The PDK used here is IHP SG13G2 with a modified .lib file: the timing, capacitance and power values were changed, while the .lef, .gds and wire RC files are unchanged. All results below are for the modified .lib, and differ from what the original PDK gives.

===== src/rtl/spike_rate_decoder.sv =====
// Spike-train to rate decoder: counts spike rising edges over a programmable window.
// Optional leaky trace output enabled by defining SPIKE_RATE_DECODER_TRACE_EN.
module spike_rate_decoder #(
    parameter int unsigned CNT_W        = 8,
    parameter int unsigned WIN_W        = 8,
    parameter int unsigned TRACE_W      = 8,
    parameter int unsigned TRACE_WEIGHT = 32
) (
    input  logic               clk,
    input  logic               rst,
    input  logic               spike,
    input  logic               enable,
    input  logic [WIN_W-1:0]   window_len,
    output logic [CNT_W-1:0]   rate,
    output logic               rate_valid,
    output logic               saturated,
    output logic [TRACE_W-1:0] trace
);

    localparam int unsigned SUM_W = CNT_W + 1;
    localparam logic [CNT_W-1:0] CNT_MAX = '1;

    typedef enum logic {IDLE, COUNT} state_t;

    state_t             state, state_next;
    logic               spike_q;
    logic               spike_edge;
    logic [CNT_W-1:0]   acc, acc_next;
    logic               ovf, ovf_next;
    logic [WIN_W-1:0]   win_cnt, win_next;
    logic [CNT_W-1:0]   rate_next;
    logic               rate_valid_next;
    logic               saturated_next;
    logic [SUM_W-1:0]   sum;
    logic               sum_ovf;
    logic [CNT_W-1:0]   sum_sat;

    assign spike_edge = spike & ~spike_q;
    assign sum        = {1'b0, acc} + SUM_W'(spike_edge);
    assign sum_ovf    = sum[CNT_W];
    assign sum_sat    = sum_ovf ? CNT_MAX : sum[CNT_W-1:0];

    // State register
    always_ff @(posedge clk) begin
        if (rst) state <= IDLE;
        else     state <= state_next;
    end

    // Next-state logic
    always_comb begin
        state_next = state;
        case (state)
            IDLE:    if (enable && window_len != '0) state_next = COUNT;
            COUNT: begin
                if (!enable)                                  state_next = IDLE;
                else if (win_cnt == '0 && window_len == '0)   state_next = IDLE;
            end
            default: state_next = IDLE;
        endcase
    end

    // Datapath next values; ovf keeps the window's overflow once acc has clamped
    always_comb begin
        acc_next        = acc;
        ovf_next        = ovf;
        win_next        = win_cnt;
        rate_next       = rate;
        rate_valid_next = 1'b0;
        saturated_next  = saturated;
        case (state)
            IDLE: begin
                acc_next = '0;
                ovf_next = 1'b0;
                if (enable && window_len != '0) win_next = window_len - WIN_W'(1);
            end
            COUNT: begin
                if (!enable) begin
                    acc_next = '0;
                    ovf_next = 1'b0;
                end else if (win_cnt != '0) begin
                    acc_next = sum_sat;
                    ovf_next = ovf | sum_ovf;
                    win_next = win_cnt - WIN_W'(1);
                end else begin
                    rate_next       = sum_sat;
                    rate_valid_next = 1'b1;
                    saturated_next  = ovf | sum_ovf;
                    acc_next        = '0;
                    ovf_next        = 1'b0;
                    win_next        = (window_len == '0) ? '0 : window_len - WIN_W'(1);
                end
            end
            default: ;
        endcase
    end

    // Datapath registers
    always_ff @(posedge clk) begin
        if (rst) begin
            spike_q    <= 1'b0;
            acc        <= '0;
            ovf        <= 1'b0;
            win_cnt    <= '0;
            rate       <= '0;
            rate_valid <= 1'b0;
            saturated  <= 1'b0;
        end else begin
            spike_q    <= spike;
            acc        <= acc_next;
            ovf        <= ovf_next;
            win_cnt    <= win_next;
            rate       <= rate_next;
            rate_valid <= rate_valid_next;
            saturated  <= saturated_next;
        end
    end

`ifdef SPIKE_RATE_DECODER_TRACE_EN
    localparam int unsigned TSUM_W = TRACE_W + 33;
    localparam logic [TRACE_W-1:0] TRACE_MAX = '1;

    logic [TRACE_W-1:0] trace_decay;
    logic [TSUM_W-1:0]  trace_sum;

    // Leak by 1/8 per cycle, add weight on each spike edge, clamp at max
    assign trace_decay = trace - (trace >> 3);
    assign trace_sum   = TSUM_W'(trace_decay) + (spike_edge ? TSUM_W'(TRACE_WEIGHT) : '0);

    always_ff @(posedge clk) begin
        if (rst)                                 trace <= '0;
        else if (trace_sum > TSUM_W'(TRACE_MAX)) trace <= TRACE_MAX;
        else                                     trace <= trace_sum[TRACE_W-1:0];
    end
`else
    assign trace = TRACE_W'(TRACE_WEIGHT * 0);
`endif

endmodule


===== config.mk =====
export PLATFORM = ihp-sg13g2
export DESIGN_NAME = spike_rate_decoder
export DESIGN_NICKNAME = d
export VERILOG_FILES = /design/src/rtl/spike_rate_decoder.sv
export SDC_FILE = /design/constraint.sdc
export NUM_CORES = 1
export LEC_CHECK = 0
export BUFFER_PORTS_ARGS = -buffer_cell sg13g2_buf_2
export CAP_MARGIN = 15
export CORE_MARGIN = 22
export CORE_UTILIZATION = 56
export CTS_CLUSTER_SIZE = 6
export DETAILED_ROUTE_END_ITERATION = 8
export HOLD_SLACK_MARGIN = 0.1
export LIB_FILES = /design/modified/sg13g2_stdcell_typ_1p20V_25C.lib
export PLACE_DENSITY = 0.81
export SLEW_MARGIN = 10
export SYNTH_ARGS = -nofsm -noshare
export SYNTH_HDL_FRONTEND = slang
export SYNTH_SLANG_ARGS = --single-unit

===== constraint.sdc =====
create_clock -name clk -period 1.6 [get_ports clk]
set_input_delay 0.32 -clock clk [delete_from_list [all_inputs] [get_ports clk]]
set_output_delay 0.32 -clock clk [all_outputs]
set_load 0.02 [all_outputs]

===== ihp-sg13g2_excerpts/config.mk =====
# Some lines of ihp-sg13g2/config.mk
# A value set with ?= is a default, which the design's own settings replace.
export DONT_USE_CELLS += \
sg13g2_lgcp_1 \
sg13g2_sighold \
sg13g2_slgcp_1 \
sg13g2_dfrbp_2
export CORE_MARGIN ?= 17.5
export PLACE_DENSITY ?= 0.65
export MIN_ROUTING_LAYER    ?= Metal2
export MAX_ROUTING_LAYER    ?= Metal5

===== ihp-sg13g2_excerpts/tech.lef =====
# Some lines of ihp-sg13g2/lef/sg13g2_tech.lef
LAYER Metal1
  TYPE ROUTING ;
  DIRECTION HORIZONTAL ;
  PITCH 0.42 ;
  WIDTH 0.16 ;
END Metal1
LAYER Metal2
  TYPE ROUTING ;
  DIRECTION VERTICAL ;
  PITCH 0.48 ;
  WIDTH 0.20 ;
END Metal2
LAYER Metal3
  TYPE ROUTING ;
  DIRECTION HORIZONTAL ;
  PITCH 0.42 ;
  WIDTH 0.20 ;
END Metal3
LAYER Metal4
  TYPE ROUTING ;
  DIRECTION VERTICAL ;
  PITCH 0.48 ;
  WIDTH 0.20 ;
END Metal4
LAYER Metal5
  TYPE ROUTING ;
  DIRECTION HORIZONTAL ;
  PITCH 0.42 ;
  WIDTH 0.20 ;
END Metal5
# Some lines of ihp-sg13g2/lef/sg13g2_stdcell.lef
SITE CoreSite
  CLASS CORE ;
  SIZE 0.48 BY 3.78 ;
END CoreSite

===== ihp-sg13g2_excerpts/setRC.tcl =====
# Some lines of ihp-sg13g2/setRC.tcl
# kohm/um and pF/um, for estimates until the routed wires are extracted.
set_layer_rc -layer Metal2 -resistance 2.53519E-03 -capacitance 1.69121E-04
set_layer_rc -layer Metal3 -resistance 1.54329E-03 -capacitance 1.82832E-04
set_layer_rc -layer Metal4 -resistance 6.31424E-04 -capacitance 1.66454E-04
set_layer_rc -layer Metal5 -resistance 6.84051E-04 -capacitance 8.57431E-05
set_wire_rc -signal -resistance 2.07259E-03 -capacitance 1.73072E-04
set_wire_rc -clock -resistance 2.48603E-03 -capacitance 1.44812E-04

===== ihp-sg13g2_excerpts/modified/cells.lib =====
/* modified .lib: these are not the original PDK's values */
/* Excerpt of the modified library that the flow read. Cells: for some kinds of gate, the type with
   the most total area after synthesis of the first run. Some cells of the worst setup path after
   synthesis of the first run are included. Some of that path's arcs have their delay table, with
   only the index points near the path's slews and loads. Of an arc's conditions, only those that
   set its delay on the path are kept. The other tables are samples, cut to their first index
   points. Other cells, attributes and tables are omitted. */
/* /design/modified/sg13g2_stdcell_typ_1p20V_25C.lib (modified) */
library (sg13g2_stdcell_typ_1p20V_25C) {
  delay_model : table_lookup;
  capacitive_load_unit (1,pf);
  leakage_power_unit : "1pW";
  time_unit : "1ns";
  voltage_unit : "1V";
  nom_voltage : 1.2;
  power_lut_template (POWER_7x7ds1) {
    variable_1 : input_transition_time;
    variable_2 : total_output_net_capacitance;
  }
  lu_table_template (TIMING_DELAY_7x7ds1) {
    variable_1 : input_net_transition;
    variable_2 : total_output_net_capacitance;
  }
  power_lut_template (passive_POWER_7x1ds1) {
    variable_1 : input_transition_time;
  }
  cell (sg13g2_a21oi_1) {
    area : 9.072;
    cell_leakage_power : 124.78;
    pin (Y) {
      direction : "output";
      function : "!((A1*A2)+B1)";
      internal_power () {
        related_pin : "B1";
        rise_power (POWER_7x7ds1) {
          index_1 ("0.0186, 0.0966");
          index_2 ("0.001, 0.0234, 0.039");
          values ( \
            "0.00262369, 0.00314717, 0.00309888", \
            "0.00255414, 0.00285601, 0.0029122" \
          );
        }
      }
    }
    pin (A1) {
      direction : "input";
      capacitance : 0.00232072;
    }
    pin (A2) {
      direction : "input";
      capacitance : 0.00234811;
    }
    pin (B1) {
      direction : "input";
      capacitance : 0.00221628;
    }
  }
  cell (sg13g2_a21oi_2) {
    area : 14.5152;
    pin (Y) {
      direction : "output";
      function : "!((A1*A2)+B1)";
      timing () {
        related_pin : "A2";
        timing_sense : negative_unate;
        timing_type : combinational;
        cell_fall (TIMING_DELAY_7x7ds1) {
          index_1 ("0.0186, 0.0966, 0.174");
          index_2 ("0.001, 0.0468");
          values ( \
            "0.0399106, 0.135166", \
            "0.0673265, 0.171806", \
            "0.0849039, 0.203428" \
          );
        }
      }
    }
    pin (A1) {
      direction : "input";
      capacitance : 0.00447604;
    }
    pin (A2) {
      direction : "input";
      capacitance : 0.00468182;
    }
    pin (B1) {
      direction : "input";
      capacitance : 0.00434288;
    }
  }
  cell (sg13g2_a221oi_1) {
    area : 14.5152;
    pin (Y) {
      direction : "output";
      function : "!((A1*A2)+(B1*B2)+C1)";
      timing () {
        related_pin : "B1";
        timing_sense : negative_unate;
        timing_type : combinational;
        when : "(A1 * !A2 * B2 * !C1)";
        cell_rise (TIMING_DELAY_7x7ds1) {
          index_1 ("0.0186, 0.0966");
          index_2 ("0.001, 0.0234, 0.039");
          values ( \
            "0.0935269, 0.290307, 0.425111", \
            "0.119663, 0.319431, 0.45482" \
          );
        }
      }
    }
    pin (A1) {
      direction : "input";
      capacitance : 0.00228424;
    }
    pin (A2) {
      direction : "input";
      capacitance : 0.0023119;
    }
    pin (B1) {
      direction : "input";
      capacitance : 0.00225189;
    }
    pin (B2) {
      direction : "input";
      capacitance : 0.00232585;
    }
    pin (C1) {
      direction : "input";
      capacitance : 0.00219904;
    }
  }
  cell (sg13g2_and2_1) {
    area : 9.072;
    cell_leakage_power : 127.977;
    pin (X) {
      direction : "output";
      function : "(A*B)";
      timing () {
        related_pin : "B";
        timing_sense : positive_unate;
        timing_type : combinational;
        cell_rise (TIMING_DELAY_7x7ds1) {
          index_1 ("0.0966, 0.174");
          index_2 ("0.001, 0.0234, 0.039");
          values ( \
            "0.112978, 0.19027, 0.238717", \
            "0.136375, 0.214996, 0.263506" \
          );
        }
      }
    }
    pin (A) {
      direction : "input";
      capacitance : 0.00188149;
    }
    pin (B) {
      direction : "input";
      capacitance : 0.00187673;
    }
  }
  cell (sg13g2_buf_1) {
    area : 7.2576;
    cell_leakage_power : 77.2219;
    pin (X) {
      direction : "output";
      function : "A";
      timing () {
        related_pin : "A";
        timing_sense : positive_unate;
        timing_type : combinational;
        cell_rise (TIMING_DELAY_7x7ds1) {
          index_1 ("0.0186, 0.0966");
          index_2 ("0.001, 0.0234, 0.039");
          values ( \
            "0.0685872, 0.159135, 0.21927", \
            "0.114505, 0.205935, 0.266167" \
          );
        }
      }
    }
    pin (A) {
      direction : "input";
      capacitance : 0.00174281;
    }
  }
  cell (sg13g2_dfrbpq_1) {
    area : 48.9888;
    cell_leakage_power : 408.413;
    pin (Q) {
      direction : "output";
      function : "IQ";
      timing () {
        related_pin : "CLK";
        timing_sense : non_unate;
        timing_type : rising_edge;
        cell_rise (TIMING_DELAY_7x7ds1) {
          index_1 ("0.0186, 0.0966, 0.174");
          index_2 ("0.001, 0.0234");
          values ( \
            "0.139118, 0.197185", \
            "0.172556, 0.231135", \
            "0.195401, 0.253873" \
          );
        }
      }
    }
    pin (CLK) {
      direction : "input";
      capacitance : 0.00210496;
      internal_power () {
        rise_power (passive_POWER_7x1ds1) {
          index_1 ("0.0186, 0.0966, 0.174");
          values ( \
            "0.0184482, 0.017803, 0.0178471" \
          );
        }
      }
    }
    pin (D) {
      direction : "input";
      capacitance : 0.00107891;
    }
    pin (RESET_B) {
      direction : "input";
      capacitance : 0.00386586;
    }
    ff (IQ,IQN) {
      clear : "RESET_B'";
      clocked_on : "CLK";
      next_state : "D";
    }
  }
  cell (sg13g2_inv_1) {
    area : 5.4432;
    cell_leakage_power : 49.7725;
    pin (Y) {
      direction : "output";
      function : "!(A)";
      timing () {
        related_pin : "A";
        timing_sense : negative_unate;
        timing_type : combinational;
        cell_rise (TIMING_DELAY_7x7ds1) {
          index_1 ("0.0186, 0.0966");
          index_2 ("0.001, 0.0234, 0.039");
          values ( \
            "0.0324922, 0.134137, 0.202456", \
            "0.0629368, 0.201259, 0.2723" \
          );
        }
      }
    }
    pin (A) {
      direction : "input";
      capacitance : 0.00189252;
    }
  }
  cell (sg13g2_mux2_1) {
    area : 18.144;
    cell_leakage_power : 236.485;
    pin (X) {
      direction : "output";
      function : "(!S*A0)+(S*A1)";
    }
    pin (A0) {
      direction : "input";
      capacitance : 0.00219663;
    }
    pin (A1) {
      direction : "input";
      capacitance : 0.00227884;
    }
    pin (S) {
      direction : "input";
      capacitance : 0.00398974;
    }
  }
  cell (sg13g2_mux2_2) {
    area : 19.9584;
    pin (X) {
      direction : "output";
      function : "(!S*A0)+(S*A1)";
      timing () {
        related_pin : "A1";
        timing_sense : positive_unate;
        timing_type : combinational;
        cell_fall (TIMING_DELAY_7x7ds1) {
          index_1 ("0.0966, 0.174");
          index_2 ("0.001, 0.0468");
          values ( \
            "0.216432, 0.344393", \
            "0.256344, 0.387226" \
          );
        }
      }
    }
    pin (A0) {
      direction : "input";
      capacitance : 0.00218994;
    }
    pin (A1) {
      direction : "input";
      capacitance : 0.00227146;
    }
    pin (S) {
      direction : "input";
      capacitance : 0.00398332;
    }
  }
  cell (sg13g2_nand2_1) {
    area : 7.2576;
    cell_leakage_power : 68.2463;
    pin (Y) {
      direction : "output";
      function : "!(A*B)";
      timing () {
        related_pin : "A";
        timing_sense : negative_unate;
        timing_type : combinational;
        cell_rise (TIMING_DELAY_7x7ds1) {
          index_1 ("0.0186, 0.0966, 0.174");
          index_2 ("0.001, 0.0234, 0.039");
          values ( \
            "0.0197647, 0.0755685, 0.113184", \
            "0.0380239, 0.112676, 0.151633", \
            "0.047136, 0.142078, 0.185688" \
          );
        }
      }
    }
    pin (A) {
      direction : "input";
      capacitance : 0.00193357;
    }
    pin (B) {
      direction : "input";
      capacitance : 0.00199534;
    }
  }
  cell (sg13g2_nor2_1) {
    area : 7.2576;
    cell_leakage_power : 48.0956;
    pin (Y) {
      direction : "output";
      function : "!(A+B)";
    }
    pin (A) {
      direction : "input";
      capacitance : 0.00203726;
    }
    pin (B) {
      direction : "input";
      capacitance : 0.00195577;
    }
  }
  cell (sg13g2_nor4_1) {
    area : 10.8864;
    pin (Y) {
      direction : "output";
      function : "!(A+B+C+D)";
      timing () {
        related_pin : "A";
        timing_sense : negative_unate;
        timing_type : combinational;
        cell_rise (TIMING_DELAY_7x7ds1) {
          index_1 ("0.0186, 0.0966");
          index_2 ("0.001, 0.0234");
          values ( \
            "0.140203, 0.462948", \
            "0.170805, 0.494494" \
          );
        }
      }
    }
    pin (A) {
      direction : "input";
      capacitance : 0.00200112;
    }
    pin (B) {
      direction : "input";
      capacitance : 0.00201201;
    }
    pin (C) {
      direction : "input";
      capacitance : 0.00199146;
    }
    pin (D) {
      direction : "input";
      capacitance : 0.00189784;
    }
  }
  cell (sg13g2_o21ai_1) {
    area : 9.072;
    cell_leakage_power : 94.98;
    pin (Y) {
      direction : "output";
      function : "!((A1+A2)*B1)";
      timing () {
        related_pin : "A1";
        timing_sense : negative_unate;
        timing_type : combinational;
        cell_rise (TIMING_DELAY_7x7ds1) {
          index_1 ("0.0186, 0.0966");
          index_2 ("0.001, 0.0234");
          values ( \
            "0.0955833, 0.319787", \
            "0.136348, 0.366126" \
          );
        }
      }
      internal_power () {
        related_pin : "B1";
        rise_power (POWER_7x7ds1) {
          index_1 ("0.0186, 0.0966, 0.174");
          index_2 ("0.001, 0.0234");
          values ( \
            "0.0029517, 0.0038468", \
            "0.00268439, 0.00343542", \
            "0.00294282, 0.0031833" \
          );
        }
      }
    }
    pin (A1) {
      direction : "input";
      capacitance : 0.0030344;
    }
    pin (A2) {
      direction : "input";
      capacitance : 0.00300654;
    }
    pin (B1) {
      direction : "input";
      capacitance : 0.00288867;
    }
  }
  cell (sg13g2_or2_1) {
    area : 9.072;
    cell_leakage_power : 64.3412;
    pin (X) {
      direction : "output";
      function : "(A+B)";
      timing () {
        related_pin : "A";
        timing_sense : positive_unate;
        timing_type : combinational;
        cell_rise (TIMING_DELAY_7x7ds1) {
          index_1 ("0.0186, 0.0966");
          index_2 ("0.001, 0.0234, 0.039");
          values ( \
            "0.0603124, 0.130905, 0.177378", \
            "0.100078, 0.17123, 0.21776" \
          );
        }
      }
    }
    pin (A) {
      direction : "input";
      capacitance : 0.00172812;
    }
    pin (B) {
      direction : "input";
      capacitance : 0.00160798;
    }
  }
  cell (sg13g2_tiehi) {
    area : 7.2576;
    cell_leakage_power : 58.0661;
    pin (L_HI) {
      direction : "output";
      function : "1";
    }
  }
  cell (sg13g2_xnor2_1) {
    area : 14.5152;
    cell_leakage_power : 212.296;
    pin (Y) {
      direction : "output";
      function : "!(A^B)";
      timing () {
        related_pin : "A";
        timing_sense : non_unate;
        timing_type : combinational;
        cell_rise (TIMING_DELAY_7x7ds1) {
          index_1 ("0.0186, 0.0966, 0.174");
          index_2 ("0.001, 0.0234");
          values ( \
            "0.0766985, 0.262845", \
            "0.115532, 0.308202", \
            "0.139657, 0.347377" \
          );
        }
      }
    }
    pin (A) {
      direction : "input";
      capacitance : 0.004385;
    }
    pin (B) {
      direction : "input";
      capacitance : 0.00396888;
    }
  }
}

# results with the modified .lib
# Use of the excerpt's cells after synthesis of the first run
# cell_type count area_um2
set synth_cells_by_type {}
lappend synth_cells_by_type {dfrbpq_1 29 1420.7}
lappend synth_cells_by_type {o21ai_1 28 254.0}
lappend synth_cells_by_type {a21oi_1 15 136.1}
lappend synth_cells_by_type {nand2_1 15 108.9}
lappend synth_cells_by_type {buf_1 12 87.1}
lappend synth_cells_by_type {nor2_1 11 79.8}
lappend synth_cells_by_type {inv_1 12 65.3}
lappend synth_cells_by_type {xnor2_1 4 58.1}
lappend synth_cells_by_type {mux2_1 3 54.4}
lappend synth_cells_by_type {and2_1 4 36.3}
lappend synth_cells_by_type {nor4_1 3 32.7}
lappend synth_cells_by_type {a21oi_2 2 29.0}
lappend synth_cells_by_type {or2_1 3 27.2}
lappend synth_cells_by_type {mux2_2 1 20.0}
lappend synth_cells_by_type {a221oi_1 1 14.5}
lappend synth_cells_by_type {tiehi 1 7.3}
lappend synth_cells_by_type {{types not in the excerpt (17)} 53 578.6}
lappend synth_cells_by_type {total 197 3009.9}

# Slew, load and delay along the worst setup path after synthesis of the first run
# No wires, ideal clock.
dict set report synth_path_start {
  kind {input -> register}
  port_arrival_ns 0.3200
}
# cell_type arc edge_in_out in_slew_ns output_load_pF arc_delay_ns
set synth_arcs {}
lappend synth_arcs {nor4_1 A->Y fall->rise 0.0000 0.0040 0.1760}
lappend synth_arcs {and2_1 B->X rise->rise 0.1559 0.0099 0.1621}
lappend synth_arcs {a21oi_2 A2->Y rise->fall 0.0630 0.0258 0.1099}
lappend synth_arcs {mux2_2 A1->X fall->fall 0.1010 0.0023 0.2222}
lappend synth_arcs {a221oi_1 B1->Y fall->rise 0.0531 0.0011 0.1057}
dict set report synth_capture {
  arrival_time_ns 1.0958
  t_required_ns 1.4789
  path_slack_ns 0.3831
}

# results with the modified .lib
==> run summary, run 1 <==
status: complete, no violations
kind of cell adding the most delay to the critical path: simple AND/OR/NAND/NOR gates
initial antenna violation count: 0
Post-CTS Resized: 0
main combinational cell family by area after synthesis: simple AND/OR/NAND/NOR gates
Fin Hold WS: 204.0 ps
Setup Skew: 5.471 ps
max-cap violation count: 0
Compound-Gate Fraction of Synth Area: 16.21%
vias in the first global route: 1403
Setup CP Type: flip-flop to flip-flop
WL/cell: 19.69 um
worst hold path class: input port to flip-flop
max incr delay on CP: 290 ps
final hold violations: 0
post-route minimum period: 1347 ps
clk root buf: buf_4
XOR/XNOR Fraction of Synth Area: 3.858%
GR Layer Usage Metal2: 14.46%
clk sink count: 29
hpwl dp: 4030 um
Comb power frac: 6.9%
fraction of layout cells with a size suffix above 1: 15.33%
IO Pins: 30
area delta synth->final: 18.38%
# Taps: 0
R2R Setup Slk: 250 ps
gr busiest metal: Metal2
largest net degree at the start of global routing: 9
Worst VDD drop: 0.005431 V
post-synthesis mux area share: 2.472%
number of diodes: 0
Critical Path RT: 1790 ps
final setup violation count: 0
global-route usage over all layers: 5.625%
row count: 19
Final Power: 2.262 mW
Synth Warn #: 1
worst skew pair latency: 310 ps
Int Pwr: 2.027 mW
CP Capture Type: flip-flop
RSZ-0062 raised after global routing: false
Leakage: 113.7 nW
drt first pass iters: 4
Slew headroom: 87.84%
crit share post-route: 84.19%
GR Util Metal3: 8.760%
Net count, final: 272
switch share: 10.38%
Mapped Area: 3010 sq um
gpl congestion: 0.5091
Buf+Inv Stages, Crit Path: 1
Net Sw Power: 234.9 uW
total congestion overflow: 0
DR DRC count: 0
crit path cell chain: nor4_2 > nand2_2 > nor2_2 > buf_1 > o21ai_1 > nor2b_1
Worst Max-Slew Pin Slew: 305.0 ps
clock group share of total power: 18.5%
clk buf depth: 2
Flop pwr share: 74.5%
Core Area: 5240 sq um
slowest CP cell: nor4_2
PwrDens: 634.6 nW/um^2
Post-CTS Setup Repair Bufs: 0
clock slew at reported path FFs: 50 ps
Iter 0 DRT Violations: 70
cts hold-fix bufs: 0
commonest non-fill, non-tap cells in the layout: dfrbpq_1, tiehi, o21ai_1
worst endpoint data arrival time: 1540 ps
Metal4 usage: 0%
Highest Clock Rate: 0.7423 GHz
Vias: 1400
die height: 117.3 um
H-tree depth: 3
die width: 117.3 um
setup tns final: 0 ps
Seq/Total Area, Yosys: 47.20%
Syn Inst Count: 197
number of port buffers: 21
Synth Register Bits: 29
Synth cell types: 33
max-fanout violation count: 0
die area: 13760 sq um
synthesized area per cell: 15.28 sq um
Worst Setup Start Kind: flip-flop
first-pass GRT wire length: 8452 um
Routed Wire Length: 5140 um
drt via density: 5.364
simple-gate area share of the yosys netlist: 23.33%
prevailing post-synth register cell: dfrbpq_1
initial core utilization: 57.44%
Routed Antenna Nets: 0
worst-path maximum fanout: 8
Final Slew Violations: 0
CTS buffer count: 9
CTS tree: built
-- power by group through the flow --
stage	clock network [mW]	registers, mW	logic (mW)
floorplan	0	1.71	0.118
global route	0.467	1.68	0.174
CTS	0.432	1.68	0.153
detailed placement	0	1.71	0.153
global placement	0	1.71	0.150
finish	0.419	1.69	0.157
-- sequential cells by signal, summed over array words and instances, names as in the netlist --
register and flops:
saturated 1, win_cnt 8, rate 8, spike_q 1, state 1, rate_valid 1
ovf 1, acc 8
-- cells by family (layout without fill, tap and decap cells) --
logic type	after synthesis	in the layout
AOI/OAI and AO/OA	51	51
xor gates and xnor gates	8	8
buffers and inverters	27	56
DFF	29	29
muxes	4	4
other	2	37
and+or+nand+nor	76	76
-- routing by layer --
metal / wire (um) / vias to the layer above
Metal1: - / 781
Metal2: 2681 / 607
Metal3: 2400 / 12
Metal4: 57 / 0
Metal5: 0 / -
-- per-stage QoR --
step | util (%) | worst slack, ps | area, sq um | cells
final | 68.01 | 252.9 | 3563 | 261
after global routing | 68.01 | 124.5 | 3563 | 261
after CTS | 68.01 | 264.5 | 3563 | 261
after detailed placement | 64.99 | 136.4 | 3406 | 249
after global placement | 64.99 | 166.2 | 3406 | 249
after floorplan | - | 383.1 | 3264 | 232
-- Yosys cell counts (3+ instances only) --
cell      number  area share [%]
dfrbpq_1      29              47
o21ai_1       28             8.4
a21oi_1       15             4.5
nand2_1       15             3.6
buf_1         12             2.9
inv_1         12             2.2
nor2_1        11             2.7
nand3_1        8             2.4
nor2b_1        8             2.4
nor3_1         7             2.1
a22oi_1        5             1.8
nand2b_1       5             1.5
and2_1         4             1.2
xnor2_1        4             1.9
xor2_1         4             1.9
mux2_1         3             1.8
nand4_1        3             1.1
nor4_1         3             1.1
or2_1          3            0.90
-- path summary, 6_finish.rpt --
path	from	to	cells past startpoint
setup / recovery	win_cnt[5]	rate[0]	6
hold / removal	spike	spike_q	2
setup reg to reg	win_cnt[5]	rate[0]	6
hold reg to reg	rate[5]	rate[5]	2
-- final cells by class --
type,instances,area (sq um)
fill,255,1677
multi-input combinational,139,1381
timing repair buffer,32,270.3
clock buffer,12,157.9
sequential,29,1421
tie,37,268.5
inverter,12,65.32
(Power assumes the default switching activity.)
==> run 2: changes to the inputs <==
==> constraint.sdc (replaced) <==
create_clock -name clk -period 1.25 [get_ports clk]
set_input_delay 0.25 -clock clk [delete_from_list [all_inputs] [get_ports clk]]
set_output_delay 0.25 -clock clk [all_outputs]
set_load 0.02 [all_outputs]
# results with the modified .lib
==> run 2 against run 1 <==
Net effect:
- combinational power rose by 49%
- die area unchanged
- critical path type unchanged
- hold slack better by 6.8 ps
- sequential share of layout area is 2.7 points lower
- register-to-register slack got worse by 190 ps
==> run summary, run 2 (synthesis results as in run 1) <==
H-tree depth: 3 (unchanged)
DP Area: 3618 sq um (+6.2%)
Critical Path RT: 1430 ps (-360 ps)
Net count, final: 304 (+12%)
Comb power frac: 8.0% (+1.1 points)
slowest CP cell: nor4_2
CTS buffer count: 9 (unchanged)
DR DRC count: 0 (unchanged)
global-route usage over all layers: 5.804% (+0.18 points)
Slew headroom: 88.19% (+0.35 points)
kind of cell adding the most delay to the critical path: simple AND/OR/NAND/NOR gates
most common cell after layout, fill and taps aside: buf_1
Iter 0 DRT Violations: 61 (-13%)
Worst Setup Start Kind: flip-flop
WL/cell: 18.62 um (-5.5%)
Vias: 1520 (+8.6%)
worst skew pair latency: 310 ps (about the same)
die area: 13760 sq um (unchanged)
CTS tree: built
initial antenna violation count: 0 (unchanged)
switch share: 10.38% (about the same)
max incr delay on CP: 270 ps (-20 ps)
clk root buf: buf_4
area delta synth->final: 27.18%
final setup violation count: 0 (unchanged)
drt first pass iters: 4 (unchanged)
die height: 117.3 um (unchanged)
worst endpoint data arrival time: 1370 ps (-170 ps)
gpl congestion: 0.5098 (+0.14%)
status: complete, no violations
row count: 19 (unchanged)
max-cap violation count: 0 (unchanged)
Net Sw Power: 303.6 uW (+29%)
Worst Max-Slew Pin Slew: 296.2 ps (-8.741 ps)
PwrDens: 764.0 nW/um^2 (+20%)
max-fanout violation count: 0 (unchanged)
Routed Antenna Nets: 0 (unchanged)
drt via density: 5.188 (-3.3%)
setup tns final: 0 ps (unchanged)
crit path cell chain: nor4_2 > nand2_2 > nor2_2 > buf_2 > nand2_1 > o21ai_1
Worst VDD drop: 0.007740 V (+43%)
Core Area: 5240 sq um (unchanged)
final hold violations: 0 (unchanged)
die width: 117.3 um (unchanged)
Highest Clock Rate: 0.8437 GHz (+14%)
Setup Skew: 8.103 ps (+2.631 ps)
Final Slew Violations: 0 (unchanged)
first-pass GRT wire length: 8712 um (+3.1%)
RSZ-0062 raised after global routing: true
post-route minimum period: 1185 ps (-161.8 ps)
Int Pwr: 2.621 mW (+29%)
worst hold path class: input port to flip-flop
# Taps: 0 (unchanged)
clk sink count: 29 (unchanged)
Largest regs: acc (8), rate (8), win_cnt (8)
clk buf depth: 2 (unchanged)
number of port buffers: 21 (unchanged)
clock slew at reported path FFs: 50 ps (about the same)
post-route cell area: 3828 sq um (+7.4%)
IO Pins: 30 (unchanged)
fraction of layout cells with a size suffix above 1: 16.38% (+1.1 points)
total congestion overflow: 0 (unchanged)
Leakage: 93.65 nW (-18%)
worst-path maximum fanout: 6 (-2)
commonest non-fill, non-tap cells in the layout: buf_1, buf_2, tiehi
largest net degree at the start of global routing: 9 (unchanged)
number of diodes: 0 (unchanged)
Flop pwr share: 73.8% (-0.7 points)
vias in the first global route: 1542 (+9.9%)
initial core utilization: 57.44% (unchanged)
Setup CP Type: flip-flop to flip-flop
clock group share of total power: 18.3% (-0.2 points)
hpwl dp: 4409 um (+9.4%)
Buf+Inv Stages, Crit Path: 1 (unchanged)
Routed Wire Length: 5455 um (+6.1%)
CP Capture Type: flip-flop
crit share post-route: 94.82% (+11 points)
-- run 2: cell types whose count changed in the layout (fill, tap and decap cells not counted), sizes merged --
cell | before | now
buf | 44 | 74
dlygate4sd3 | 0 | 2
-- run 2: final timing paths --
check                           startpoint         end  slack (ps)  depth (start not counted)
worst min-delay path                enable  win_cnt[7]         210                          3
worst max-delay path            win_cnt[4]     rate[6]          60                          6
worst min register to register     rate[5]     rate[5]         260                          2
worst max register to register  win_cnt[4]     rate[6]          60                          6
-- run 2: timing repair --
item                                   4_1_cts  5_1_grt
endpoints found under the hold margin        0        1
setup endpoints to repair                    0        6
resized for setup                            0        3
hold buffers                                 0        2
setup buffers                                0        2
-- run 2: metrics by stage --
| step | hold WS, ps | setup WS (ps) | util, % | power, mW | std cells |
|---|---|---|---|---|---|
| floorplan | 260.0 | 103.1 | - | 2.336 | 232 |
| detailed placement | 256.5 | -53.19 | 69.04 | 2.405 | 277 |
| CTS | 101.9 | 54.57 | 72.06 | 2.923 | 289 |
| finish | 210.8 | 64.77 | 73.06 | 2.925 | 293 |
| global placement | 253.8 | -20.78 | 69.04 | 2.401 | 277 |
| global route | 227.6 | -74.40 | 73.06 | 3.002 | 293 |
-- run 2: power groups by stage --
| stage | sequential (mW) | clock (mW) | combinational [mW] |
|---|---|---|---|
| 6_report | 2.16 | 0.534 | 0.234 |
| 5_1_grt | 2.16 | 0.587 | 0.259 |
| 4_1_cts | 2.15 | 0.547 | 0.222 |
| 3_5_place_dp | 2.18 | 0 | 0.221 |
| 3_3_place_gp | 2.18 | 0 | 0.218 |
| 2_1_floorplan | 2.18 | 0 | 0.151 |
-- run 2: routing by layer --
| metal | up-vias | track usage [%] | routed length, um |
|---|---|---|---|
| Metal1 | 849 | - | - |
| Metal2 | 627 | 14.19 | 2779 |
| Metal3 | 44 | 9.587 | 2480 |
| Metal4 | 0 | 0 | 195 |
| Metal5 | - | 0 | 0 |
-- run 2: tightest hold or removal path, stage by stage --
cell and delay, ps:
buf_2 130, nand4_1 60, o21ai_1 50
-- run 2: final cells by class --
| class | count | area, sq um |
|---|---|---|
| inverter | 12 | 65.32 |
| clock buffer | 12 | 157.9 |
| fill | 270 | 1412 |
| sequential | 29 | 1424 |
| tie | 37 | 268.5 |
| timing repair buffer | 64 | 531.6 |
| multi-input combinational | 139 | 1381 |
==> run 3: changes to the inputs <==
==> constraint.sdc (replaced) <==
create_clock -name clk -period 1.15 [get_ports clk]
set_input_delay 0.23 -clock clk [delete_from_list [all_inputs] [get_ports clk]]
set_output_delay 0.23 -clock clk [all_outputs]
set_load 0.02 [all_outputs]
# results with the modified .lib
==> run 3 against run 2 <==
Net effect:
- cell area up 3.1%
- global-route usage up 0.30 points
- sequential share of layout area down 1.2 points
- cell count up 2.0%
- non-clock buffer count up 6
- the run now ends with negative setup slack unresolved
- critical path depth unchanged
- utilization up 2.3 points
- power up 9.1%
- die area unchanged
- clock skew about the same
- first-iteration DRC count up 11%
- register-to-register slack worse by 120 ps
==> run summary, run 3 (synthesis results as in run 1) <==
failing checks: negative setup slack
max incr delay on CP: 260 ps (about the same)
min-delay src: enable
final hold violations: 0 (unchanged)
fraction of layout cells with a size suffix above 1: 20.07% (+3.7 points)
worst-path maximum fanout: 3 (-3)
IO Pins: 30 (unchanged)
die width: 117.3 um (unchanged)
post-route cell area: 3948 sq um (+3.1%)
total congestion overflow: 0 (unchanged)
Routed Wire Length: 5808 um (+6.5%)
worst hold path class: input port to flip-flop
Core Area: 5240 sq um (unchanged)
area delta synth->final: 31.16%
Routed Antenna Nets: 0 (unchanged)
Iter 0 DRT Violations: 68 (+11%)
origin of the critical flop-to-flop path: win_cnt[5]
post-route minimum period: 1205 ps (+19.43 ps)
switch share: 10.49% (+0.11 points)
CP Capture Type: flip-flop
Flop pwr share: 73.4% (-0.4 points)
initial antenna violation count: 0 (unchanged)
max-fanout violation count: 0 (unchanged)
Worst Max-Slew Pin Slew: 281.4 ps (-14.79 ps)
kind of cell adding the most delay to the critical path: simple AND/OR/NAND/NOR gates
commonest non-fill, non-tap cells in the layout: buf_1, buf_2, tiehi
max-cap violation count: 0 (unchanged)
hpwl dp: 4524 um (+2.6%)
Vias: 1613 (+6.1%)
initial core utilization: 57.44% (unchanged)
drt first pass iters: 4 (unchanged)
Int Pwr: 2.856 mW (+8.9%)
Buf+Inv Stages, Crit Path: 2 (+1)
number of port buffers: 21 (unchanged)
setup tns final: -330.7 ps (-330.7 ps)
die height: 117.3 um (unchanged)
Leakage: 91.14 nW (-2.7%)
clock slew at reported path FFs: 50 ps (about the same)
Setup Skew: 7.972 ps (-0.1303 ps)
# Taps: 0 (unchanged)
row count: 19 (unchanged)
Net count, final: 310 (+2.0%)
RSZ-0062 raised after global routing: true
worst endpoint data arrival time: 1380 ps (about the same)
largest net degree at the start of global routing: 9 (unchanged)
gpl congestion: 0.5110 (+0.24%)
clk sink count: 29 (unchanged)
Final Slew Violations: 0 (unchanged)
Setup CP Type: flip-flop to flip-flop
clk buf depth: 2 (unchanged)
Worst VDD drop: 0.008534 V (+10%)
Hold Path Stages: 3 (unchanged)
CTS tree: built
PwrDens: 808.1 nW/um^2 (+5.8%)
cell repeated most along the worst path: buf_2
worst r2r dst: rate[6]
Largest regs: acc (8), rate (8), win_cnt (8)
final setup violation count: 11 (+11)
CTS buffer count: 9 (unchanged)
crit path cell chain: nor4_2 > buf_2 > nand4_1 > buf_2 > nand3_1 > o21ai_1
Worst Hold Endpoint: win_cnt[7]
slowest CP cell: nor4_2
Filler cells: 246 (-8.9%)
R2R cell count: 6 (unchanged)
R2R Setup Slk: -50 ps (-120 ps)
most common cell after layout, fill and taps aside: buf_1
DP Area: 3642 sq um (+0.65%)
H-tree depth: 3 (unchanged)
status: finished, violations left
WL/cell: 19.42 um (+4.3%)
Net Sw Power: 334.6 uW (+10%)
die area: 13760 sq um (unchanged)
Critical Path RT: 1330 ps (-100 ps)
Setup WS post-layout: -54.66 ps (-119.4 ps)
clock group share of total power: 18.0% (-0.3 points)
Comb power frac: 8.6% (+0.6 points)
Worst Setup Start Kind: flip-flop
number of diodes: 0 (unchanged)
worst skew pair latency: 290 ps (-20 ps)
first-pass GRT wire length: 9360 um (+7.4%)
Highest Clock Rate: 0.8301 GHz (-1.6%)
crit share post-route: 104.8% (+9.9 points)
global-route usage over all layers: 6.108% (+0.30 points)
Final Power: 3.191 mW (+9.1%)
drt via density: 5.395 (+4.0%)
DR DRC count: 0 (unchanged)
Slew headroom: 88.78% (+0.59 points)
clk root buf: buf_4
vias in the first global route: 1619 (+5.0%)
==> run 3: what timing repair did <==
action                                  in CTS  in global routing
setup buffers                                5                  1
resized for setup                            2                 16
hold buffers                                 1                  0
pin swaps                                    6                 17
endpoints found under the setup margin       9                 25
endpoints found under the hold margin        2                  0
==> run 3: worst max path at each step <==
stage / slack, ps / end / depth (start not counted) / from
6_report: -50 / rate[6] / 6 / win_cnt[5]
5_1_grt: -180 / win_cnt[5] / 6 / win_cnt[0]
4_1_cts: -20 / win_cnt[5] / 6 / win_cnt[2]
3_5_place_dp: -160 / win_cnt[5] / 7 / window_len[4]
3_3_place_gp: -110 / win_cnt[0] / 6 / window_len[4]
2_1_floorplan: 20 / win_cnt[0] / 5 / window_len[4]
==> run 3: layer usage <==
layer | wire length (um) | vias up | track usage, %
Metal3 | 2627 | 52 | 9.302
Metal5 | 0 | - | 0
Metal2 | 2960 | 701 | 15.99
Metal4 | 221 | 0 | 0
Metal1 | - | 860 | -
==> run 3: area by class of cell <==
type,count,area [sq um],share of cell area [%]
clock buffer,12,157.9,3.998
timing repair buffer,70,600.6,15.21
sequential,29,1422,36.03
tie,37,268.5,6.801
inverter,12,67.13,1.700
multi-input combinational,139,1432,36.26
==> run 3: tightest hold or removal path, stage by stage <==
cell and delay, ps:
buf_2 130, nand4_1 60, o21ai_1 50
==> run 3: through the flow <==
step	hold WS, ps	worst slack, ps	cells	utilization [%]
2_1_floorplan	260.0	23.08	232	-
3_3_place_gp	249.4	-110.8	280	69.49
3_5_place_dp	253.8	-162.3	280	69.49
4_1_cts	187.9	-21.54	298	73.72
5_1_grt	203.6	-183.0	299	75.35
6_report	206.9	-54.66	299	75.35
==> run 3: power groups by stage <==
stage	logic (mW)	registers [mW]	clock network, mW
5_1_grt	0.300	2.34	0.632
6_report	0.274	2.34	0.573
3_3_place_gp	0.233	2.37	0
3_5_place_dp	0.240	2.37	0
4_1_cts	0.255	2.34	0.588
2_1_floorplan	0.165	2.37	0
